The PDK used here is ASAP7 with modified .lib files: the timing, capacitance and power values were changed, while the .lef, .gds and wire RC files are unchanged. All results below are for the modified .lib, and differ from what the original PDK gives.

**config.mk**
```make
export PLATFORM = asap7
export DESIGN_NAME = sha256_round_ctrl_flat
export DESIGN_NICKNAME = d
export VERILOG_FILES = /design/src/rtl/sha_pkg.sv /design/src/rtl/sha256_round_ctrl_if.sv /design/src/rtl/sha256_round_ctrl_counter.sv /design/src/rtl/sha256_round_ctrl.sv /design/src/flat_wrapper.sv
export SDC_FILE = /design/constraint.sdc
export NUM_CORES = 1
export LEC_CHECK = 0
export BUFFER_PORTS_ARGS = -buffer_cell BUFx2_ASAP7_75t_R
export CORE_ASPECT_RATIO = 1.25
export CORE_MARGIN = 1.2
export CORE_UTILIZATION = 51
export CORNER = WC
export CTS_CLUSTER_SIZE = 30
export DETAILED_ROUTE_END_ITERATION = 12
export PLACE_DENSITY = 0.79
export SLEW_MARGIN = 20
export SYNTH_ARGS = -nofsm -noshare
export SYNTH_HDL_FRONTEND = slang
export SYNTH_SLANG_ARGS = --single-unit
export WC_NLDM_LIB_FILES = /design/modified/asap7sc7p5t_AO_RVT_SS_nldm_211120.lib /design/modified/asap7sc7p5t_INVBUF_RVT_SS_nldm_220122.lib /design/modified/asap7sc7p5t_OA_RVT_SS_nldm_211120.lib /design/modified/asap7sc7p5t_SIMPLE_RVT_SS_nldm_211120.lib /design/modified/asap7sc7p5t_SEQ_RVT_SS_nldm_220123.lib
```
**constraint.sdc**
```tcl
# times in ps, capacitances in fF
create_clock -name clk -period 430 [get_ports clk]
set_clock_uncertainty 10 [all_clocks]
set_input_delay 21.5 -clock clk [delete_from_list [all_inputs] [get_ports clk]]
set_output_delay 21.5 -clock clk [all_outputs]
set_load 5 [all_outputs]
```
**src/rtl/sha_pkg.sv**
```systemverilog
// Shared definitions for the SHA-256 round sequencer and its datapath:
// controller state encoding, round/nonce geometry.
package sha_pkg;

  localparam int NUM_ROUNDS = 64;
  localparam int ROUND_BITS = 7;
  localparam int NONCE_BITS = 32;

  typedef enum logic [2:0] {
    ST_IDLE   = 3'd0,
    ST_INIT   = 3'd1,
    ST_ROUNDS = 3'd2,
    ST_FINAL  = 3'd3,
    ST_CHECK  = 3'd4,
    ST_FOUND  = 3'd5
  } sha_ctrl_state_t;

endpackage

```
**src/rtl/sha256_round_ctrl_if.sv**
```systemverilog
// Job/datapath bundle of the round controller: slave is the controller,
// master is whoever drives the job side and models the datapath.
interface sha256_round_ctrl_if;
  import sha_pkg::*;

  logic                  start;
  logic                  abort;
  logic [NONCE_BITS-1:0] nonce_start;
  logic [NONCE_BITS-1:0] nonce_end;
  logic                  below_target;
  logic                  found_ack;
  logic                  init_regs;
  logic                  round_en;
  logic [ROUND_BITS-1:0] round_idx;
  logic                  final_add;
  logic [NONCE_BITS-1:0] nonce;
  logic                  busy;
  logic                  found;
  logic                  exhausted;

  modport slave (
    input  start, abort, nonce_start, nonce_end, below_target, found_ack,
    output init_regs, round_en, round_idx, final_add, nonce, busy, found, exhausted
  );

  modport master (
    output start, abort, nonce_start, nonce_end, below_target, found_ack,
    input  init_regs, round_en, round_idx, final_add, nonce, busy, found, exhausted
  );

endinterface

```
**src/rtl/sha256_round_ctrl_counter.sv**
```systemverilog
// Generic up-counter: restart loads RESTART_VAL, enable counts up and
// saturates at MAX_VAL; complete flags the enabled cycle sitting at MAX_VAL.
module sha256_round_ctrl_counter #(
  parameter int                NUM_BITS    = 7,
  parameter logic [NUM_BITS-1:0] RESTART_VAL = {NUM_BITS{1'b0}},
  parameter logic [NUM_BITS-1:0] MAX_VAL     = {NUM_BITS{1'b1}}
) (
  input  logic                clk,
  input  logic                n_rst,
  input  logic                enable_i,
  input  logic                restart_i,
  output logic [NUM_BITS-1:0] count_o,
  output logic                complete_o
);

  logic [NUM_BITS-1:0] count_q;
  logic [NUM_BITS-1:0] count_d;
  logic                at_max_s;

  assign at_max_s   = (count_q == MAX_VAL);
  assign complete_o = enable_i & at_max_s;
  assign count_o    = count_q;

  // Next count: restart wins, otherwise step until MAX_VAL and hold there.
  always_comb begin
    count_d = count_q;
    if (restart_i) begin
      count_d = RESTART_VAL;
    end else if (enable_i && !at_max_s) begin
      count_d = count_q + {{(NUM_BITS-1){1'b0}}, 1'b1};
    end else begin
      count_d = count_q;
    end
  end

  // Count register.
  always_ff @(posedge clk or negedge n_rst) begin
    if (!n_rst) begin
      count_q <= {NUM_BITS{1'b0}};
    end else begin
      count_q <= count_d;
    end
  end

endmodule

```
**src/rtl/sha256_round_ctrl.sv**
```systemverilog
// Nonce-range sequencer for one SHA-256 core: per nonce it drives init,
// 64 rounds, final add and the target check, then reports found/exhausted.
module sha256_round_ctrl
  import sha_pkg::*;
(
  input logic               clk,
  input logic               n_rst,
  sha256_round_ctrl_if.slave bus
);

  localparam logic [2:0] S_IDLE   = ST_IDLE;
  localparam logic [2:0] S_INIT   = ST_INIT;
  localparam logic [2:0] S_ROUNDS = ST_ROUNDS;
  localparam logic [2:0] S_FINAL  = ST_FINAL;
  localparam logic [2:0] S_CHECK  = ST_CHECK;
  localparam logic [2:0] S_FOUND  = ST_FOUND;

  logic [2:0]            state_q, state_d;
  logic [NONCE_BITS-1:0] nonce_q, nonce_d;
  logic [NONCE_BITS-1:0] end_q, end_d;
  logic                  found_q, found_d;
  logic                  exhausted_q, exhausted_d;

  logic                  init_regs_s;
  logic                  round_en_s;
  logic                  final_add_s;
  logic                  round_done_s;
  logic [ROUND_BITS-1:0] round_idx_s;

  sha256_round_ctrl_counter #(
    .NUM_BITS    (ROUND_BITS),
    .RESTART_VAL ({ROUND_BITS{1'b0}}),
    .MAX_VAL     (ROUND_BITS'(NUM_ROUNDS - 1))
  ) u_round_cnt (
    .clk        (clk),
    .n_rst      (n_rst),
    .enable_i   (round_en_s),
    .restart_i  (init_regs_s),
    .count_o    (round_idx_s),
    .complete_o (round_done_s)
  );

  // Moore decode of the datapath strobes from the registered state.
  always_comb begin
    init_regs_s = 1'b0;
    round_en_s  = 1'b0;
    final_add_s = 1'b0;
    case (state_q)
      S_INIT:   init_regs_s = 1'b1;
      S_ROUNDS: round_en_s  = 1'b1;
      S_FINAL:  final_add_s = 1'b1;
      default: begin
        init_regs_s = 1'b0;
        round_en_s  = 1'b0;
        final_add_s = 1'b0;
      end
    endcase
  end

  // Next-state logic; abort overrides every transition but leaves nonce alone.
  always_comb begin
    state_d     = state_q;
    nonce_d     = nonce_q;
    end_d       = end_q;
    found_d     = found_q;
    exhausted_d = exhausted_q;
    if (bus.abort) begin
      state_d     = S_IDLE;
      found_d     = 1'b0;
      exhausted_d = 1'b0;
    end else begin
      case (state_q)
        S_IDLE: begin
          if (bus.start) begin
            nonce_d     = bus.nonce_start;
            end_d       = bus.nonce_end;
            exhausted_d = 1'b0;
            state_d     = S_INIT;
          end else begin
            state_d = S_IDLE;
          end
        end
        S_INIT:   state_d = S_ROUNDS;
        S_ROUNDS: begin
          if (round_done_s) begin
            state_d = S_FINAL;
          end else begin
            state_d = S_ROUNDS;
          end
        end
        S_FINAL:  state_d = S_CHECK;
        S_CHECK: begin
          // A hit on the last nonce reports found, never exhausted.
          if (bus.below_target) begin
            found_d = 1'b1;
            state_d = S_FOUND;
          end else if (nonce_q == end_q) begin
            exhausted_d = 1'b1;
            state_d     = S_IDLE;
          end else begin
            nonce_d = nonce_q + {{(NONCE_BITS-1){1'b0}}, 1'b1};
            state_d = S_INIT;
          end
        end
        S_FOUND: begin
          if (bus.found_ack) begin
            found_d = 1'b0;
            state_d = S_IDLE;
          end else begin
            state_d = S_FOUND;
          end
        end
        default: state_d = S_IDLE;
      endcase
    end
  end

  // State, nonce range and result flag registers.
  always_ff @(posedge clk or negedge n_rst) begin
    if (!n_rst) begin
      state_q     <= S_IDLE;
      nonce_q     <= {NONCE_BITS{1'b0}};
      end_q       <= {NONCE_BITS{1'b0}};
      found_q     <= 1'b0;
      exhausted_q <= 1'b0;
    end else begin
      state_q     <= state_d;
      nonce_q     <= nonce_d;
      end_q       <= end_d;
      found_q     <= found_d;
      exhausted_q <= exhausted_d;
    end
  end

  assign bus.init_regs = init_regs_s;
  assign bus.round_en  = round_en_s;
  assign bus.final_add = final_add_s;
  assign bus.round_idx = round_idx_s;
  assign bus.nonce     = nonce_q;
  assign bus.busy      = (state_q != S_IDLE);
  assign bus.found     = found_q;
  assign bus.exhausted = exhausted_q;

endmodule
```
**src/flat_wrapper.sv**
```systemverilog
// flat-port wrapper written by rule: the top's interface ports become plain ports
module sha256_round_ctrl_flat import sha_pkg::*;
  (clk, n_rst, bus_start, bus_abort, bus_nonce_start, bus_nonce_end, bus_below_target, bus_found_ack, bus_init_regs, bus_round_en, bus_round_idx, bus_final_add, bus_nonce, bus_busy, bus_found, bus_exhausted);
  sha256_round_ctrl_if bus_i ();
  input logic clk;
  input logic n_rst;
  input wire logic [$bits(bus_i.start)-1:0] bus_start;
  input wire logic [$bits(bus_i.abort)-1:0] bus_abort;
  input wire logic [$bits(bus_i.nonce_start)-1:0] bus_nonce_start;
  input wire logic [$bits(bus_i.nonce_end)-1:0] bus_nonce_end;
  input wire logic [$bits(bus_i.below_target)-1:0] bus_below_target;
  input wire logic [$bits(bus_i.found_ack)-1:0] bus_found_ack;
  output wire logic [$bits(bus_i.init_regs)-1:0] bus_init_regs;
  output wire logic [$bits(bus_i.round_en)-1:0] bus_round_en;
  output wire logic [$bits(bus_i.round_idx)-1:0] bus_round_idx;
  output wire logic [$bits(bus_i.final_add)-1:0] bus_final_add;
  output wire logic [$bits(bus_i.nonce)-1:0] bus_nonce;
  output wire logic [$bits(bus_i.busy)-1:0] bus_busy;
  output wire logic [$bits(bus_i.found)-1:0] bus_found;
  output wire logic [$bits(bus_i.exhausted)-1:0] bus_exhausted;
  assign bus_i.start = bus_start;
  assign bus_i.abort = bus_abort;
  assign bus_i.nonce_start = bus_nonce_start;
  assign bus_i.nonce_end = bus_nonce_end;
  assign bus_i.below_target = bus_below_target;
  assign bus_i.found_ack = bus_found_ack;
  assign bus_init_regs = bus_i.init_regs;
  assign bus_round_en = bus_i.round_en;
  assign bus_round_idx = bus_i.round_idx;
  assign bus_final_add = bus_i.final_add;
  assign bus_nonce = bus_i.nonce;
  assign bus_busy = bus_i.busy;
  assign bus_found = bus_i.found;
  assign bus_exhausted = bus_i.exhausted;
  sha256_round_ctrl u_core (.clk(clk), .n_rst(n_rst), .bus(bus_i));
endmodule
```
**asap7_excerpts/config.mk**
```make
# From asap7/config.mk (excerpt)
# The design's config.mk overrides what is set with ?=.
export DONT_USE_CELLS          = *x1p*_ASAP7* *xp*_ASAP7*
export DONT_USE_CELLS          += SDF* ICG*
export MIN_ROUTING_LAYER       ?= M2
export MIN_CLK_ROUTING_LAYER   ?= M4
export MAX_ROUTING_LAYER       ?= M7
```
**asap7_excerpts/tech.lef**
```lef
# From asap7/lef/asap7_tech_1x_201209.lef (excerpt)
LAYER M2
  TYPE ROUTING ;
  DIRECTION HORIZONTAL ;
  WIDTH 0.018 ;
  PITCH 0.045 0.036 ;
END M2
LAYER M3
  TYPE ROUTING ;
  DIRECTION VERTICAL ;
  PITCH 0.036 ;
  WIDTH 0.018 ;
END M3
LAYER M4
  TYPE ROUTING ;
  DIRECTION HORIZONTAL ;
  PITCH 0.048 ;
  WIDTH 0.024 ;
END M4
LAYER M5
  TYPE ROUTING ;
  DIRECTION VERTICAL ;
  PITCH 0.048 ;
  WIDTH 0.024 ;
END M5
LAYER M6
  TYPE ROUTING ;
  DIRECTION HORIZONTAL ;
  PITCH 0.064 ;
  WIDTH 0.032 ;
END M6
LAYER M7
  TYPE ROUTING ;
  DIRECTION VERTICAL ;
  PITCH 0.064 ;
  WIDTH 0.032 ;
  TYPE ROUTING ;
  DIRECTION VERTICAL ;
END M7
# From asap7/lef/asap7sc7p5t_28_R_1x_220121a.lef (excerpt)
SITE asap7sc7p5t
  CLASS CORE ;
  SIZE 0.054 BY 0.270 ;
END asap7sc7p5t
```
**asap7_excerpts/setRC.tcl**
```tcl
# From asap7/setRC.tcl (excerpt)
# kohm/um and fF/um, for estimates until the routed wires are extracted.
set_layer_rc -layer M2 -resistance 4.62311E-02 -capacitance 1.84542E-01
set_layer_rc -layer M3 -resistance 3.63251E-02 -capacitance 1.53955E-01
set_layer_rc -layer M4 -resistance 2.03083E-02 -capacitance 1.89434E-01
set_layer_rc -layer M5 -resistance 1.93005E-02 -capacitance 1.71593E-01
set_layer_rc -layer M6 -resistance 1.18619E-02 -capacitance 1.76146E-01
set_layer_rc -layer M7 -resistance 1.25311E-02 -capacitance 1.47030E-01
set_wire_rc -signal -resistance 3.23151E-02 -capacitance 1.73323E-01
set_wire_rc -clock -resistance 5.13971E-02 -capacitance 1.44549E-01
```
**asap7_excerpts/modified/cells.lib**
```liberty
/* Modified .lib (not the original ASAP7 values) */
/* An excerpt, not the whole library; the values are the modified ones that the flow read. It holds,
   for a selection of cell families, the type with the most instances after synthesis of run 1. It
   also covers part of the worst setup path after synthesis of run 1. Delay tables are given for
   some arcs of that path, cut to the rows and columns near its slews and loads. Of an arc's
   conditions, only those that set its delay on the path are kept. Further tables are examples, with
   their first few index points only. All files have the units and conditions of the first. Other
   cells, attributes and tables are omitted. */
/* /design/modified/asap7sc7p5t_AO_RVT_SS_nldm_211120.lib (modified) */
library (asap7sc7p5t_AO_RVT_SS_nldm_211120) {
  delay_model : table_lookup;
  capacitive_load_unit (1,ff);
  leakage_power_unit : "1pW";
  time_unit : "1ps";
  voltage_unit : "1V";
  nom_voltage : 0.63;
  lu_table_template (delay_template_7x7_x1) {
    variable_1 : input_net_transition;
    variable_2 : total_output_net_capacitance;
  }
  power_lut_template (power_template_7x7_x1) {
    variable_1 : input_transition_time;
    variable_2 : total_output_net_capacitance;
  }
  cell (AO21x1_ASAP7_75t_R) {
    area : 0.08748;
    leakage_power () {
      value : 2329.53;
    }
    pin (Y) {
      direction : output;
      function : "(A1 * A2) + (B)";
      internal_power () {
        related_pin : "B";
        when : "(!A1 * !A2)";
        rise_power (power_template_7x7_x1) {
          index_1 ("5, 10");
          index_2 ("0.72, 1.44, 2.88");
          values ( \
            "0.0528431, 0.0545766, 0.0559014", \
            "0.0513124, 0.053113, 0.054563" \
          );
        }
      }
    }
    pin (A1) {
      direction : input;
      capacitance : 0.483636;
    }
    pin (A2) {
      direction : input;
      capacitance : 0.496557;
    }
    pin (B) {
      direction : input;
      capacitance : 0.497393;
    }
  }
  cell (AOI22x1_ASAP7_75t_R) {
    area : 0.1458;
    pin (Y) {
      direction : output;
      function : "(!A1 * !B1) + (!A1 * !B2) + (!A2 * !B1) + (!A2 * !B2)";
      timing () {
        related_pin : "B2";
        timing_sense : negative_unate;
        timing_type : combinational;
        when : "(!A1 * A2 * B1)";
        cell_rise (delay_template_7x7_x1) {
          index_1 ("20, 40, 80");
          index_2 ("0.72, 1.44, 2.88");
          values ( \
            "15.8865, 19.4206, 26.3271", \
            "19.0446, 22.9533, 29.9596", \
            "23.2181, 27.9366, 36.3709" \
          );
        }
      }
    }
    pin (A1) {
      direction : input;
      capacitance : 0.928397;
    }
    pin (A2) {
      direction : input;
      capacitance : 1.05476;
    }
    pin (B1) {
      direction : input;
      capacitance : 0.84706;
    }
    pin (B2) {
      direction : input;
      capacitance : 0.976049;
    }
  }
}
/* /design/modified/asap7sc7p5t_INVBUF_RVT_SS_nldm_220122.lib (modified) */
library (asap7sc7p5t_INVBUF_RVT_SS_nldm_211120) {
  lu_table_template (delay_template_7x7_x1) {
    variable_1 : input_net_transition;
    variable_2 : total_output_net_capacitance;
  }
  cell (BUFx2_ASAP7_75t_R) {
    area : 0.0729;
    leakage_power () {
      value : 2432.81;
    }
    pin (Y) {
      direction : output;
      function : "A";
    }
    pin (A) {
      direction : input;
      capacitance : 0.56728;
    }
  }
  cell (BUFx6f_ASAP7_75t_R) {
    area : 0.1458;
    pin (Y) {
      direction : output;
      function : "A";
      timing () {
        related_pin : "A";
        timing_sense : positive_unate;
        timing_type : combinational;
        cell_fall (delay_template_7x7_x1) {
          index_1 ("10, 20, 40, 80");
          index_2 ("2.88, 5.76, 11.52");
          values ( \
            "22.5393, 25.4924, 30.4619", \
            "25.6393, 28.6513, 33.6759", \
            "31.763, 34.7956, 39.7939", \
            "40.7804, 44.041, 49.3375" \
          );
        }
      }
    }
    pin (A) {
      direction : input;
      capacitance : 1.25355;
    }
  }
  cell (INVx1_ASAP7_75t_R) {
    area : 0.04374;
    leakage_power () {
      value : 1980.04;
    }
    pin (Y) {
      direction : output;
      function : "!A";
      timing () {
        related_pin : "A";
        timing_sense : negative_unate;
        timing_type : combinational;
        cell_rise (delay_template_7x7_x1) {
          index_1 ("5, 10, 20");
          index_2 ("0.72, 1.44, 2.88");
          values ( \
            "9.24051, 13.5997, 22.2072", \
            "10.8861, 15.2753, 23.8927", \
            "14.1453, 18.6268, 27.2635" \
          );
        }
      }
    }
    pin (A) {
      direction : input;
      capacitance : 0.520889;
    }
  }
}
/* /design/modified/asap7sc7p5t_OA_RVT_SS_nldm_211120.lib (modified) */
library (asap7sc7p5t_OA_RVT_SS_nldm_211120) {
  lu_table_template (delay_template_7x7_x1) {
    variable_1 : input_net_transition;
    variable_2 : total_output_net_capacitance;
  }
  cell (OA21x2_ASAP7_75t_R) {
    area : 0.10206;
    leakage_power () {
      value : 3369.17;
    }
    pin (Y) {
      direction : output;
      function : "(A1 * B) + (A2 * B)";
      timing () {
        related_pin : "A1";
        timing_sense : positive_unate;
        timing_type : combinational;
        cell_rise (delay_template_7x7_x1) {
          index_1 ("5, 10, 20");
          index_2 ("1.44, 2.88");
          values ( \
            "28.6874, 34.1995", \
            "30.142, 35.6617", \
            "33.4217, 38.915" \
          );
        }
      }
    }
    pin (A1) {
      direction : input;
      capacitance : 0.415534;
    }
    pin (A2) {
      direction : input;
      capacitance : 0.439768;
    }
    pin (B) {
      direction : input;
      capacitance : 0.430602;
    }
  }
}
/* /design/modified/asap7sc7p5t_SIMPLE_RVT_SS_nldm_211120.lib (modified) */
library (asap7sc7p5t_SIMPLE_RVT_SS_nldm_211120) {
  lu_table_template (delay_template_7x7_x1) {
    variable_1 : input_net_transition;
    variable_2 : total_output_net_capacitance;
  }
  power_lut_template (power_template_7x7_x1) {
    variable_1 : input_transition_time;
    variable_2 : total_output_net_capacitance;
  }
  cell (AND3x1_ASAP7_75t_R) {
    area : 0.08748;
    leakage_power () {
      value : 1975.22;
    }
    pin (Y) {
      direction : output;
      function : "(A * B * C)";
    }
    pin (A) {
      direction : input;
      capacitance : 0.510261;
    }
    pin (B) {
      direction : input;
      capacitance : 0.475354;
    }
    pin (C) {
      direction : input;
      capacitance : 0.474619;
    }
  }
  cell (AND3x4_ASAP7_75t_R) {
    area : 0.20412;
    pin (Y) {
      direction : output;
      function : "(A * B * C)";
      timing () {
        related_pin : "B";
        timing_sense : positive_unate;
        timing_type : combinational;
        cell_rise (delay_template_7x7_x1) {
          index_1 ("40, 80, 160");
          index_2 ("2.88, 5.76");
          values ( \
            "57.6553, 65.4317", \
            "68.0818, 76.0441", \
            "82.6918, 90.8868" \
          );
        }
      }
    }
    pin (A) {
      direction : input;
      capacitance : 0.864575;
    }
    pin (B) {
      direction : input;
      capacitance : 0.825505;
    }
    pin (C) {
      direction : input;
      capacitance : 0.855136;
    }
  }
  cell (AND4x2_ASAP7_75t_R) {
    area : 0.11664;
    pin (Y) {
      direction : output;
      function : "(A * B * C * D)";
      timing () {
        related_pin : "D";
        timing_sense : positive_unate;
        timing_type : combinational;
        cell_rise (delay_template_7x7_x1) {
          index_1 ("20, 40");
          index_2 ("1.44, 2.88, 5.76");
          values ( \
            "65.827, 74.6259, 89.0053", \
            "69.8744, 78.6915, 93.0261" \
          );
        }
      }
    }
    pin (A) {
      direction : input;
      capacitance : 0.513284;
    }
    pin (B) {
      direction : input;
      capacitance : 0.474435;
    }
    pin (C) {
      direction : input;
      capacitance : 0.47106;
    }
    pin (D) {
      direction : input;
      capacitance : 0.487496;
    }
  }
  cell (NAND2x1_ASAP7_75t_R) {
    area : 0.08748;
    leakage_power () {
      value : 1580.85;
    }
    pin (Y) {
      direction : output;
      function : "(!A) + (!B)";
      timing () {
        related_pin : "A";
        timing_sense : negative_unate;
        timing_type : combinational;
        cell_rise (delay_template_7x7_x1) {
          index_1 ("5, 10");
          index_2 ("0.72, 1.44, 2.88");
          values ( \
            "17.8135, 23.4619, 34.5208", \
            "19.7702, 25.4671, 36.5719" \
          );
        }
      }
    }
    pin (A) {
      direction : input;
      capacitance : 0.980393;
    }
    pin (B) {
      direction : input;
      capacitance : 0.979911;
    }
  }
  cell (NOR2x1_ASAP7_75t_R) {
    area : 0.08748;
    leakage_power () {
      value : 1920.59;
    }
    pin (Y) {
      direction : output;
      function : "(!A * !B)";
    }
    pin (A) {
      direction : input;
      capacitance : 0.752164;
    }
    pin (B) {
      direction : input;
      capacitance : 0.764523;
    }
  }
  cell (NOR2x2_ASAP7_75t_R) {
    area : 0.1458;
    pin (Y) {
      direction : output;
      function : "(!A * !B)";
      timing () {
        related_pin : "B";
        timing_sense : negative_unate;
        timing_type : combinational;
        cell_fall (delay_template_7x7_x1) {
          index_1 ("20, 40");
          index_2 ("2.88, 5.76");
          values ( \
            "20.784, 28.415", \
            "27.8098, 36.4861" \
          );
        }
      }
    }
    pin (A) {
      direction : input;
      capacitance : 1.4481;
    }
    pin (B) {
      direction : input;
      capacitance : 1.54178;
    }
  }
  cell (OR3x1_ASAP7_75t_R) {
    area : 0.08748;
    leakage_power () {
      value : 1742.52;
    }
    pin (Y) {
      direction : output;
      function : "(A) + (B) + (C)";
      timing () {
        related_pin : "A";
        timing_sense : positive_unate;
        timing_type : combinational;
        cell_rise (delay_template_7x7_x1) {
          index_1 ("5, 10, 20");
          index_2 ("0.72, 1.44, 2.88");
          values ( \
            "13.8606, 17.3719, 24.1005", \
            "15.1171, 18.6458, 25.406", \
            "17.623, 21.1329, 27.8163" \
          );
        }
      }
    }
    pin (A) {
      direction : input;
      capacitance : 0.532704;
    }
    pin (B) {
      direction : input;
      capacitance : 0.495576;
    }
    pin (C) {
      direction : input;
      capacitance : 0.496081;
    }
  }
  cell (TIEHIx1_ASAP7_75t_R) {
    area : 0.04374;
    leakage_power () {
      value : 1.51222;
    }
    pin (H) {
      direction : output;
      function : "1";
    }
  }
  cell (XNOR2x2_ASAP7_75t_R) {
    area : 0.16038;
    leakage_power () {
      value : 4952.74;
    }
    pin (Y) {
      direction : output;
      function : "(A * B) + (!A * !B)";
      timing () {
        related_pin : "B";
        timing_sense : negative_unate;
        timing_type : combinational;
        when : "!A";
        cell_rise (delay_template_7x7_x1) {
          index_1 ("80, 160, 320");
          index_2 ("1.44, 2.88, 5.76");
          values ( \
            "54.7933, 59.5467, 68.3133", \
            "64.3462, 69.1345, 77.8973", \
            "76.3141, 81.1263, 89.9639" \
          );
        }
      }
      internal_power () {
        related_pin : "B";
        when : "!A";
        rise_power (power_template_7x7_x1) {
          index_1 ("5, 10, 20");
          index_2 ("1.44, 2.88");
          values ( \
            "0.212544, 0.215576", \
            "0.210599, 0.213567", \
            "0.20868, 0.211666" \
          );
        }
      }
    }
    pin (A) {
      direction : input;
      capacitance : 0.956322;
    }
    pin (B) {
      direction : input;
      capacitance : 0.910318;
    }
  }
}
/* /design/modified/asap7sc7p5t_SEQ_RVT_SS_nldm_220123.lib (modified) */
library (asap7sc7p5t_SEQ_RVT_SS_nldm_220123) {
  lu_table_template (delay_template_7x7) {
    variable_1 : input_net_transition;
    variable_2 : total_output_net_capacitance;
  }
  power_lut_template (passive_power_template_7x1) {
    variable_1 : input_transition_time;
  }
  cell (DFFASRHQNx1_ASAP7_75t_R) {
    area : 0.37908;
    leakage_power () {
      value : 9330.23;
    }
    pin (QN) {
      direction : output;
      function : "IQN";
      timing () {
        related_pin : "CLK";
        timing_sense : non_unate;
        timing_type : rising_edge;
        cell_fall (delay_template_7x7) {
          index_1 ("5, 10");
          index_2 ("1.44, 2.88, 5.76, 11.52");
          values ( \
            "96.8743, 112.206, 134.4, 169.679", \
            "98.8757, 114.21, 136.389, 171.707" \
          );
        }
      }
    }
    pin (CLK) {
      direction : input;
      capacitance : 0.447001;
      internal_power () {
        when : "(!D * !RESETN * !SETN * !QN)";
        rise_power (passive_power_template_7x1) {
          index_1 ("5, 10, 20");
          values ( \
            "0.125238, 0.124311, 0.122842" \
          );
        }
      }
    }
    pin (D) {
      direction : input;
      capacitance : 0.543645;
    }
    pin (RESETN) {
      direction : input;
      capacitance : 0.725146;
    }
    pin (SETN) {
      direction : input;
      capacitance : 1.0572;
    }
    ff (IQN,IQNN) {
      clear : "!SETN";
      clocked_on : "CLK";
      next_state : "!D";
      preset : "!RESETN";
    }
  }
}
```
# results with the modified .lib
# Yosys cells after proc, flatten, opt, wreduce, memory -nomap -nowiden
# Index checks and enable logic that the tools add are counted.
word_totals:
  reg_bits: 76
  inputBits: 70
  output_inout_bits: 45
  word_cells: 62
op_classes:
  n_addsub: 2
  eq_ne: 15
  n_mux: 25
  bitwise: 2
  n_reduce_logical: 12
ops:
  columns: ["op", "n"]
  rows:
  - ["$mux 32", 3]
  - ["$pmux 32 s2", 1]
  - ["$add 32x1->32 const B", 1]
  - ["$eq 32x32->1", 1]
  - ["$pmux 3 s6", 1]
  - ["$mux 7", 2]
  - ["$mux 1", 13]
  - ["$ne 3x3->1 const B", 4]
  - ["$mux 3", 3]
  - ["$reduce_bool 3->1", 3]
  - ["$add 7x1->7 const B", 1]
  - ["$eq 7x6->1 const B", 1]
  - ["$eq 3x2->1 const B", 2]
  - ["$eq 3x3->1 const B", 2]
  - ["$ne 2x2->1 const B", 3]
  - ["$reduce_and 3->1", 2]
  - ["$reduce_and 5->1", 1]
  - ["$pmux 1 s2", 2]
  - ["$reduce_and 4->1", 1]
  - ["$reduce_bool 2->1", 2]
  - ["$eq 3x1->1 const B", 1]
  - ["$logic_not 3->1", 1]
  - ["$ne 3x2->1 const B", 1]
  - ["$and 1x1->1", 1]
  - ["3 further kinds", 3]

# Depth between registers and ports, before layout
# Gate-level depths: netlist of run 1.
depth:
  ltp_word: 6
  ltp_mapped: 9
  ltp_nobuf: 6

# Cells and area by module
# Synthesis of run 1 repeated with hierarchy kept, for this count alone.
hier_totals:
  hier_cells: 578
  hier_area_um2: 77.697
by_module_without_submodules:
  columns: ["mod", "instances", "cells_per_inst", "area_each_um2", "seq_area_each_um2"]
  rows:
  - ["sha256_round_ctrl", 1, 535, 71.632, 26.157]
  - ["sha256_round_ctrl_counter", 1, 43, 6.065, 2.654]

# Least setup slack after synthesis of run 1
# Ideal clock, no wire load.
synth_timing:
  path_kind: "register -> register"
  from: "reg u_core.nonce_q[23], in the netlist u_core.bus.nonce[23]"
  to: "reg u_core.nonce_q[23], in the netlist u_core.bus.nonce[23]"
  setup_time_ps: 42.1
  arrival_time_ps: 436.4
  t_required_ps: 377.9
  path_slack_ps: -58.6
  stages_incl_launch_ff: 8
  path_buffers: 1
  period_less_slack_ps: 488.6
  cell_sequence: "DFFASRHQNx1 > XNOR2x2 > AND4x1 > AND4x2 > AND3x4 > NOR2x2 > BUFx6f > AOI22x1"
synth_via:
  elab_chain_cells: 4
  elab_cells_between_ends: 7
  cone_classes: "1 x add/sub; 2 x eq/ne; 3 x mux; 1 x reduce/logical"
synth_rtl:
  columns: ["item", "line", "source"]
  rows:
  - ["start: declaration", "sha256_round_ctrl.sv:19", "logic [NONCE_BITS-1:0] nonce_q, nonce_d;"]
  - ["start signal: assignment", "sha256_round_ctrl.sv:122", "nonce_q <= {NONCE_BITS{1'b0}};"]
  - ["start signal: assignment", "sha256_round_ctrl.sv:128", "nonce_q <= nonce_d;"]
  - ["$add 32x1->32", "sha256_round_ctrl.sv:101", "nonce_d = nonce_q + {{(NONCE_BITS-1){1'b0}}, 1'b1};"]
  - ["$mux 32", "sha256_round_ctrl.sv:97", "end else if (nonce_q == end_q) begin"]
  - ["$mux 32", "sha256_round_ctrl.sv:94", "if (bus.below_target) begin"]
  - ["$pmux 32 s2", "sha256_round_ctrl.sv:72", "case (state_q)"]
# Parallel ways exist; a longest one is shown, timed or not. The select of a mux whose other input is x is not followed.
# A chain may end at the register's enable or synchronous reset.

# Worst setup path after layout of run 1
layout_timing:
  from: "reg u_core.end_q[14]"
  to: "reg u_core.nonce_q[21], in the netlist u_core.bus.nonce[21]"
layout_via:
  elab_chain_cells: 3
layout_rtl:
  columns: ["item", "line", "source"]
  rows:
  - ["start: declaration", "sha256_round_ctrl.sv:20", "logic [NONCE_BITS-1:0] end_q, end_d;"]
  - ["start signal: assignment", "sha256_round_ctrl.sv:123", "end_q <= {NONCE_BITS{1'b0}};"]
  - ["start signal: assignment", "sha256_round_ctrl.sv:129", "end_q <= end_d;"]
  - ["$eq 32x32->1", "sha256_round_ctrl.sv:97", null]
  - ["$ne 2x2->1 (no line)", null, null]
  - ["$reduce_and 5->1 (no line)", null, null]
# No other way between the ends.

# Cells and area after synthesis of run 1, for the excerpt's cell types
synth_cells_by_type:
  columns: ["cell_type", "n", "total_area_um2"]
  rows:
  - ["DFFASRHQNx1", 76, 28.810]
  - ["AO21x1", 65, 5.686]
  - ["INVx1", 54, 2.362]
  - ["NOR2x1", 39, 3.412]
  - ["XNOR2x2", 33, 5.293]
  - ["BUFx2", 32, 2.333]
  - ["OA21x2", 28, 2.858]
  - ["OR3x1", 24, 2.100]
  - ["AND3x1", 14, 1.225]
  - ["NAND2x1", 13, 1.137]
  - ["AOI22x1", 9, 1.312]
  - ["BUFx6f", 3, 0.437]
  - ["AND4x2", 2, 0.233]
  - ["AND3x4", 1, 0.204]
  - ["NOR2x2", 1, 0.146]
  - ["TIEHIx1", 1, 0.044]
  - ["other types (20)", 99, 11.329]
  - ["all cells", 494, 68.920]

# Cell delays on the worst setup path before layout of run 1
# Ideal clock, no wire load.
synth_launch:
  path_kind: "register -> register"
  launch_clk_at_ps: 0.0
synth_path_arcs:
  columns: ["cell_type", "arc", "edge_in_out", "input_slew_ps", "fanout", "output_load_fF", "cell_delay_ps", "out_arrival_ps"]
  rows:
  - ["DFFASRHQNx1", "CLK -> QN", "rise -> fall", 0.0, 8, 4.81, 125.1, 125.1]
  - ["XNOR2x2", "B -> Y", "fall -> rise", 84.4, 1, 0.51, 52.3, 177.3]
  - ["AND4x1", "A -> Y", "rise -> rise", 14.8, 1, 0.49, 46.7, 224.0]
  - ["AND4x2", "D -> Y", "rise -> rise", 23.6, 4, 3.18, 76.9, 300.9]
  - ["AND3x4", "B -> Y", "rise -> rise", 46.3, 2, 1.93, 56.7, 357.6]
  - ["NOR2x2", "B -> Y", "rise -> fall", 23.1, 9, 4.46, 26.2, 383.8]
  - ["BUFx6f", "A -> Y", "fall -> fall", 37.5, 10, 9.68, 37.4, 421.2]
  - ["AOI22x1", "B2 -> Y", "fall -> rise", 21.2, 1, 0.54, 15.2, 436.4]
synth_path_end:
  arrival_time_ps: 436.4
  t_required_ps: 377.9
  path_slack_ps: -58.6

# results with the modified .lib
==> results of run 1 <==
==> power groups by stage <==
stage	clock (mW)	sequential, mW	combinational (mW)
floorplan	0	0.144	0.142
global placement	0	0.139	0.215
finish	0.0972	0.138	0.267
global route	0.101	0.139	0.276
detailed placement	0	0.140	0.218
CTS	0.0938	0.136	0.250
==> metal layers <==
metal	vias up	routed length (um)	GRT usage [%]
M1	2540	-	-
M2	3786	624	26.2
M3	761	1310	30.8
M4	121	321	3.83
M5	2	118	3.68
M6	0	0	0
M7	-	0	0
==> flip-flops by register name, indices dropped and copies added (netlist names) <==
signal	flops
u_core.end_q	32
u_core.u_round_cnt.count_o	7
u_core.bus.nonce	32
u_core.bus.exhausted	1
u_core.bus.found	1
u_core.state_q	3
==> cell usage in the layout (no fill, tap or decap), types with 2 or more instances in the layout <==
cell         count
TIEHIx1         76
OA22x2           5
AO22x1           5
BUFx3           21
AND2x2          10
NAND2x1         10
OA211x2          5
OAI22x1          4
AND4x1           9
NAND2x2          3
AND4x2           2
OR4x1           13
BUFx6f          20
AO32x1           7
XNOR2x2         33
BUFx4            9
AND3x1          13
OR3x1           22
BUFx2          377
OR2x2            5
OAI21x1         12
DFFASRHQNx1     76
OR3x2            3
AOI21x1          6
AO22x2           2
AO21x1          65
INVx1           53
NOR2x2           4
NOR2x1          36
OA21x2          28
INVx6            2
INVx4            2
AOI22x1          9
==> final cells by class <==
type	instances	area (um2)	area share [%]
Clock buffer	10	1.12	1.05
Clock inverter	6	0.860	0.804
Inverter	54	2.38	2.22
Multi-Input combinational cell	322	34.9	32.7
Sequential cell	76	28.8	26.9
Tap cell	94	2.74	2.56
Tie cell	76	3.32	3.11
Timing Repair Buffer	421	32.8	30.7
==> cell families after synthesis <==
| kind of cell | Yosys count | share of synthesized area, % |
|---|---|---|
| AO/OA/AOI/OAI | 151 | 23.4 |
| XOR/XNOR | 33 | 7.68 |
| buffers and inverters | 95 | 8.21 |
| flip-flops | 76 | 41.8 |
| other | 1 | 0.0635 |
| AND/OR/NAND/NOR | 138 | 18.8 |
==> worst max path at each step <==
stage	endpoint	depth (start not counted)
2_1_floorplan	u_core.bus.nonce[23]	7
3_3_place_gp	u_core.bus.nonce[4]	7
3_5_place_dp	u_core.bus.nonce[4]	7
4_1_cts	u_core.bus.nonce[4]	7
5_1_grt	u_core.bus.nonce[28]	7
6_report	u_core.bus.nonce[21]	7
==> metrics by stage <==
| stage | TNS (ps) | total power, mW | utilization (%) | cell area (um2) |
|---|---|---|---|---|
| 2_1_floorplan | -1193 | 0.286 | - | 72.7 |
| 3_3_place_gp | -993 | 0.354 | 68.1 | 89.1 |
| 3_5_place_dp | -1133 | 0.357 | 68.1 | 89.1 |
| 4_1_cts | -989 | 0.479 | 80.5 | 105 |
| 5_1_grt | -1974 | 0.516 | 81.7 | 107 |
| 6_report | -1701 | 0.503 | 81.7 | 107 |
==> worst reg2reg max path: stages (launching register included) <==
cell and delay, ps:
DFFASRHQNx1 122, XNOR2x2 53, AND4x1 59, AND4x2 79
AND3x4 57, NOR2x2 29, BUFx6f 34, AOI22x1 19
==> timing repair <==
action,in CTS,in global routing
endpoints found under the hold margin,114,6
setup buffers,13,7
setup endpoints to repair,34,37
hold buffers,170,3
pin swaps,19,30
cloned,3,1
==> reports/metrics.csv, run 1 <==
metric;value;unit
hold worst-path end;u_core.bus.nonce[22];
final WL;2.37;mm
number of fill cells;475;
total CTS buffers;9;
detailed-route vias per instance;6.81;
I/O Buffers;114;
Final Non-Filler Cells;1059;
worst reg2reg path startpoint;u_core.end_q[14];
Max clock buf depth;2;
DP Worst Slack;-48.3;ps
slowest stage delay, CP;122;ps
gr usage total;13.4;%
Hold Crit Start;bus_nonce_start[22];
clock latency on the worst-skew pair;88;ps
top cell type's share of synthesized area;41.8;%
vias;7210;
Pleak;1800;nW
count of unique library cells instantiated by Yosys;36;
Critical Path RT;476;ps
top cell type by total area after synthesis;DFFASRHQNx1;
crit share post-route;114;%
combinational share of power;53.2;%
Critical R2R Capture;u_core.bus.nonce[21];
final-report setup violation count;34;
clk slew on worst S/H paths;40;ps
mapped cell area;68.9;um2
CTS HTree Levels;3;
Max Slew Vio Count;0;
DP HPWL;1.42;mm
Max-slew headroom;64.2;%
crit-path leading delay family;simple AND/OR/NAND/NOR gates;
first-pass GRT wire length;3.42;mm
initial drt markers;187;
sequential share of power;27.5;%
Crit. End Element;flop;
cell with the most instances after synthesis;DFFASRHQNx1;
switch share;51.7;%
initial core utilization;52.7;%
P_int;0.241;mW
share of the yosys chip area belonging to registers;41.8;%
failing checks;negative setup slack;
Slowest-stage cell, CP;DFFASRHQNx1;
vias in the first global route;6737;
share of layout cells above drive strength 1;56.5;%
crit path DAT;538;ps
Final WS setup;-62.2;ps
row count;47;
die extent in x;12.8;um
Top Ports;115;
Crit Path Max Fanout;7;
flops & latches, synth;76;
Final #Nets;1030;
die height;15.4;um
core footprint;131;um2
critical path cell sequence;XNOR2x2 -> AND4x1 -> AND4x2 -> AND3x4 -> NOR2x2 -> BUFx6f -> AOI22x1;
hold path depth;6;
Routed Antenna Nets;0;
Area Overhead vs Synth;55.2;%
clk root buf;BUFx4;
worst path bufs/invs;1;
top cells by area, synth;DFFASRHQNx1, AO21x1, XNOR2x2, NOR2x1, OA21x2;
highest clock rate;2030;MHz
hold_ws;0.775;ps
Worst setup SP type;flop;
Inst Count DP;846;
Post-synth top flop;DFFASRHQNx1;
Cells after Synth;494;
Hold Fails Final Rpt;0;
Post-synth ARST share;100;%
largest net degree at the start of global routing;48;
gr ovfl total;0;
Die ar.;197;um2
Max Cap Viol;0;
worst vdd ir;2320;uV
Post-synth top cells;DFFASRHQNx1, AO21x1, INVx1, NOR2x1, XNOR2x2;
Synth Warn #;1;
ANT cells;0;
drt drc;0;
Sink Count;76;
fin crit period;492;ps
GPL Wtd Cong;0.575;
WS Path Type;reg -> reg;
TritonRoute pass-1 iters;4;
Wirelength per Cell;2.24;um
RSZ-0062 raised after global routing;yes;
CTS tree;done;
HP Class;in -> reg;
Worst R2R Path Depth;7;
Syn Area/Cell;0.140;um2
NetSw;0.260;mW
Critical Path Start;u_core.end_q[14];
clock share of power;19.3;%
PwrDens;4700;nW/um2
Worst-Margin Slew;115;ps
status;complete, but fails checks;
Worst R2R Setup Slack;-62;ps
Power figures use the tool's default switching activity.
==> run 2: changes to the inputs <==
Settings changed: CORE_UTILIZATION 51 to 55, PLACE_DENSITY 0.79 to 0.81.
Clock period 430 ps to 480 ps, I/O delays scaled along.
# results with the modified .lib
==> reports/metrics.csv, run 2 (synthesis gave the netlist of run 1 again) <==
metric;value;unit
gr usage total;12.7;%
failing checks;negative setup slack;
RSZ-0062 raised after global routing;yes;
worst path bufs/invs;1;
most frequent cells in the layout;BUFx2, DFFASRHQNx1, TIEHIx1;
Slowest-stage cell, CP;DFFASRHQNx1;
drt drc;0;
Crit Path Max Fanout;4;
crit path to;u_core.bus.nonce[23];
hold path depth;5;
clock latency on the worst-skew pair;86;ps
core footprint;121;um2
Critical Path RT;524;ps
register area;28.8;um2
share of layout cells above drive strength 1;51.7;%
hold_ws;1.93;ps
die height;14.9;um
vias in the first global route;6159;
CTS HTree Levels;3;
Final Util;83.3;%
Worst R2R Path Depth;7;
gr ovfl total;0;
Critical Path Stages;7;
largest net degree at the start of global routing;42;
number of fill cells;483;
Final #Nets;955;
DP Worst Slack;-11.7;ps
Routed Antenna Nets;0;
Wirelength per Cell;2.07;um
crit share post-route;102;%
GPL Wtd Cong;0.551;
area occupied by multi-input gates;34.5;um2
Max Cap Viol;0;
final WL;2.02;mm
Hold Fails Final Rpt;0;
first-pass GRT wire length;3.02;mm
Final WS setup;-10.9;ps
WS Path Type;reg -> reg;
worst reg2reg path startpoint;u_core.end_q[8];
Critical Path Start;u_core.end_q[8];
DP HPWL;1.30;mm
commonest non-fill, non-tap cell in the layout;BUFx2;
Critical R2R Capture;u_core.bus.nonce[23];
Sink Count;76;
Worst setup SP type;flop;
total CTS buffers;9;
I/O Buffers;114;
die extent in x;12.4;um
final-report setup violation count;17;
Worst R2R Setup Slack;-11;ps
crit path DAT;535;ps
clk root buf;BUFx4;
initial drt markers;143;
CTS tree;done;
Worst-Margin Slew;157;ps
highest clock rate;2040;MHz
crit-path leading delay family;simple AND/OR/NAND/NOR gates;
Pleak;1640;nW
worst vdd ir;2270;uV
initial core utilization;57.1;%
Top Ports;115;
HP Class;in -> reg;
TritonRoute pass-1 iters;7;
Power, Total;0.416;mW
Placement Cell Area;83.4;um2
detailed-route vias per instance;6.68;
ANT cells;0;
Die ar.;185;um2
row count;45;
fin crit period;491;ps
slowest stage delay, CP;126;ps
Finished Cell Area;101;um2
PwrDens;4140;nW/um2
Crit. End Element;flop;
Max-slew headroom;51.1;%
critical path cell sequence;XNOR2x2 -> AND4x1 -> AND4x2 -> AND3x4 -> NOR2x2 -> BUFx3 -> AOI22x1;
status;complete, but fails checks;
Max Slew Vio Count;0;
clk slew on worst S/H paths;39;ps
Max clock buf depth;2;
vias;6543;
Area Overhead vs Synth;45.9;%
run 2: cell count changes in the layout (fill, tap and decap cells not counted), moves of 3 or more:
cell    previous run  this run
BUFx3             21         7
NOR2x2             4         1
NOR2x1            36        39
BUFx6f            20         5
BUFx2            377       327
run 2: layer usage:
metal	wire length, um	track usage (%)
M5	89	3.93
M3	1110	28.4
M7	0	0
M6	0	0
M2	574	25.1
M4	254	3.81
run 2: repair_timing:
action                                 CTS  global route
setup endpoints to repair               18            34
endpoints found under the hold margin  104            11
cloned                                   0             1
setup buffers                           10            12
resized for setup                        1             6
hold buffers                           160             8
pin swaps                                4            13
run 2: worst min path at each step:
stage / start / end / slack (ps)
after floorplan: n_rst / u_core.bus.exhausted / -17
after global placement: bus_nonce_end[1] / u_core.end_q[1] / 38
after detailed placement: bus_nonce_end[3] / u_core.end_q[3] / 38
after CTS: bus_nonce_end[13] / u_core.end_q[13] / -11
after global routing: bus_nonce_start[14] / u_core.bus.nonce[14] / 0.06
final: bus_nonce_start[14] / u_core.bus.nonce[14] / 2
run 2: area by class of cell:
class	instances	area share [%]
inverters	54	2.36
tie cells	76	3.31
clock buffers	10	1.09
repair buffers	346	26.6
flip-flops and latches	76	28.7
clock inverters	6	1.04
multi-input cells	322	34.3
well taps	90	2.61
run 2: per-stage QoR:
stage | instances | setup TNS [ps]
4_1_cts | 957 | 0
6_report | 980 | -84.2
5_1_grt | 980 | -212
2_1_floorplan | 569 | -16.1
3_3_place_gp | 771 | -15.5
3_5_place_dp | 771 | -82.1
run 2: worst min-delay path, delay by kind of cell:
kind	cells	cell delay [ps]
buffers and inverters	3	70
AOI/OAI and AO/OA	2	33
run 2: where the power goes:
part           internal [mW]  switching (mW)  total (mW)  leakage, nW
logic                 0.0814           0.125       0.208         1170
clock network         0.0227          0.0607      0.0835         53.8
registers             0.0965          0.0276       0.125          417
==> run 3: changes to the inputs <==
Settings changed: SKIP_CTS_REPAIR_TIMING set to 1.
# results with the modified .lib
==> reports/metrics.csv, run 3 (synthesis gave the netlist of run 1 again) <==
metric;value;unit
crit share post-route;102;%
Worst-Margin Slew;164;ps
first-pass GRT wire length;2.61;mm
Max Slew Vio Count;0;
Crit. End Element;flop;
Critical R2R Capture;u_core.bus.nonce[30];
crit path DAT;536;ps
Critical Path Start;u_core.bus.nonce[12];
status;complete, but fails checks;
row count;45;
Hold Crit Start;bus_nonce_end[16];
Crit Path Max Fanout;8;
M4 WL post-DR;236;um
hold path depth;4;
Routed Antenna Nets;0;
initial drt markers;147;
fin crit period;491;ps
worst path bufs/invs;1;
Critical Path RT;525;ps
worst reg2reg path startpoint;u_core.bus.nonce[12];
WS Path Type;reg -> reg;
TritonRoute pass-1 iters;4;
clk slew on worst S/H paths;38;ps
hold_ws;-11.3;ps
failing checks;negative hold slack, negative setup slack;
final WL;1.92;mm
commonest non-fill, non-tap cell in the layout;BUFx2;
PwrDens;4120;nW/um2
Power, Total;0.407;mW
most frequent cells in the layout;BUFx2, DFFASRHQNx1, TIEHIx1;
number of fill cells;508;
Max Cap Viol;0;
M3 wire length;1.04;mm
DP HPWL;1.30;mm
Sink Count;76;
die height;14.9;um
Routed M2 length;561;um
final-report setup violation count;10;
initial core utilization;57.1;%
Final #Nets;937;
Worst setup SP type;flop;
Worst R2R Path Depth;7;
Area Overhead vs Synth;43.5;%
ANT cells;0;
DP Worst Slack;-11.7;ps
Die ar.;185;um2
detailed-route vias per instance;6.67;
Critical Path Stages;7;
largest net degree at the start of global routing;42;
drt drc;0;
HP Class;in -> reg;
vias;6416;
Max-slew headroom;48.8;%
gr ovfl total;0;
Top Ports;115;
Hold Fails Final Rpt;7;
RSZ-0062 raised after global routing;yes;
hold worst-path end;u_core.end_q[16];
clk root buf;BUFx4;
core footprint;121;um2
clock latency on the worst-skew pair;85;ps
Max clock buf depth;2;
critical path cell sequence;BUFx2 -> OR3x1 -> OR4x1 -> OR4x2 -> NOR3x2 -> AND5x1 -> OR3x2;
crit-path leading delay family;simple AND/OR/NAND/NOR gates;
gr usage total;11.0;%
total CTS buffers;9;
highest clock rate;2040;MHz
Worst R2R Setup Slack;-11;ps
GPL Wtd Cong;0.551;
Wirelength per Cell;1.99;um
Pleak;1600;nW
share of layout cells above drive strength 1;50.6;%
worst vdd ir;2380;uV
CTS HTree Levels;3;
I/O Buffers;114;
Finished Cell Area;98.9;um2
slowest stage delay, CP;122;ps
Placement Cell Area;83.4;um2
Slowest-stage cell, CP;DFFASRHQNx1;
Final WS setup;-11.2;ps
die extent in x;12.4;um
vias in the first global route;5181;
CTS tree;done;
-- run 3: cell types whose count changed in the layout (fill, tap and decap cells not counted) --
| cell | previous run | this run |
|---|---|---|
| BUFx6f | 5 | 4 |
| BUFx3 | 7 | 3 |
| BUFx10 | 2 | 0 |
| NAND2x1 | 12 | 13 |
| BUFx8 | 1 | 2 |
| BUFx2 | 327 | 315 |
| NAND2x2 | 1 | 0 |
-- run 3: layout make-up --
cell class | instances | area, um2 | share of cell area [%]
tie cells | 76 | 3.32 | 3.36
well taps | 90 | 2.62 | 2.65
clock buffers | 10 | 1.09 | 1.11
flip-flops and latches | 76 | 28.8 | 29.1
clock inverters | 6 | 1.05 | 1.06
repair buffers | 328 | 25.2 | 25.5
multi-input cells | 322 | 34.4 | 34.8
inverters | 54 | 2.38 | 2.40
-- run 3: worst reg2reg max path, stage by stage, from the launching register on --
cell,delay (ps)
DFFASRHQNx1,122
BUFx2,46
OR3x1,35
OR4x1,51
OR4x2,70
NOR3x2,30
AND5x1,76
OR3x2,22
-- run 3: how the worst max path moves through the flow --
stage | end | slack (ps)
finish | u_core.bus.nonce[30] | -11
global route | u_core.bus.nonce[31] | -16
global placement | u_core.bus.nonce[21] | -5
floorplan | u_core.bus.nonce[1] | -3
detailed placement | u_core.bus.nonce[21] | -12
CTS | u_core.bus.nonce[21] | -19
-- run 3: stage by stage --
step	utilization [%]	std cells	setup TNS [ps]	hold slack, ps
4_1_cts	70.9	787	-171	-60.3
6_report	81.9	962	-33.9	-11.3
3_5_place_dp	69.1	771	-82.1	38.0
5_1_grt	81.9	962	-108	-13.6
2_1_floorplan	-	569	-16.1	-16.5
3_3_place_gp	69.1	771	-15.5	37.8
-- run 3: power breakdown --
group	switching, mW	internal [mW]	leakage, nW	total [mW]
Sequential	0.0275	0.0965	417	0.124
Clock	0.0597	0.0227	53.8	0.0824
Combinational	0.121	0.0781	1120	0.200
-- run 3: routing by layer --
layer	up-vias	GRT usage (%)	part of all wire, %
M7	-	0	0
M6	0	0	0
M5	0	3.83	4.4
M4	86	3.51	12
M3	573	23.4	54
M2	3402	22.7	29
M1	2355	-	-
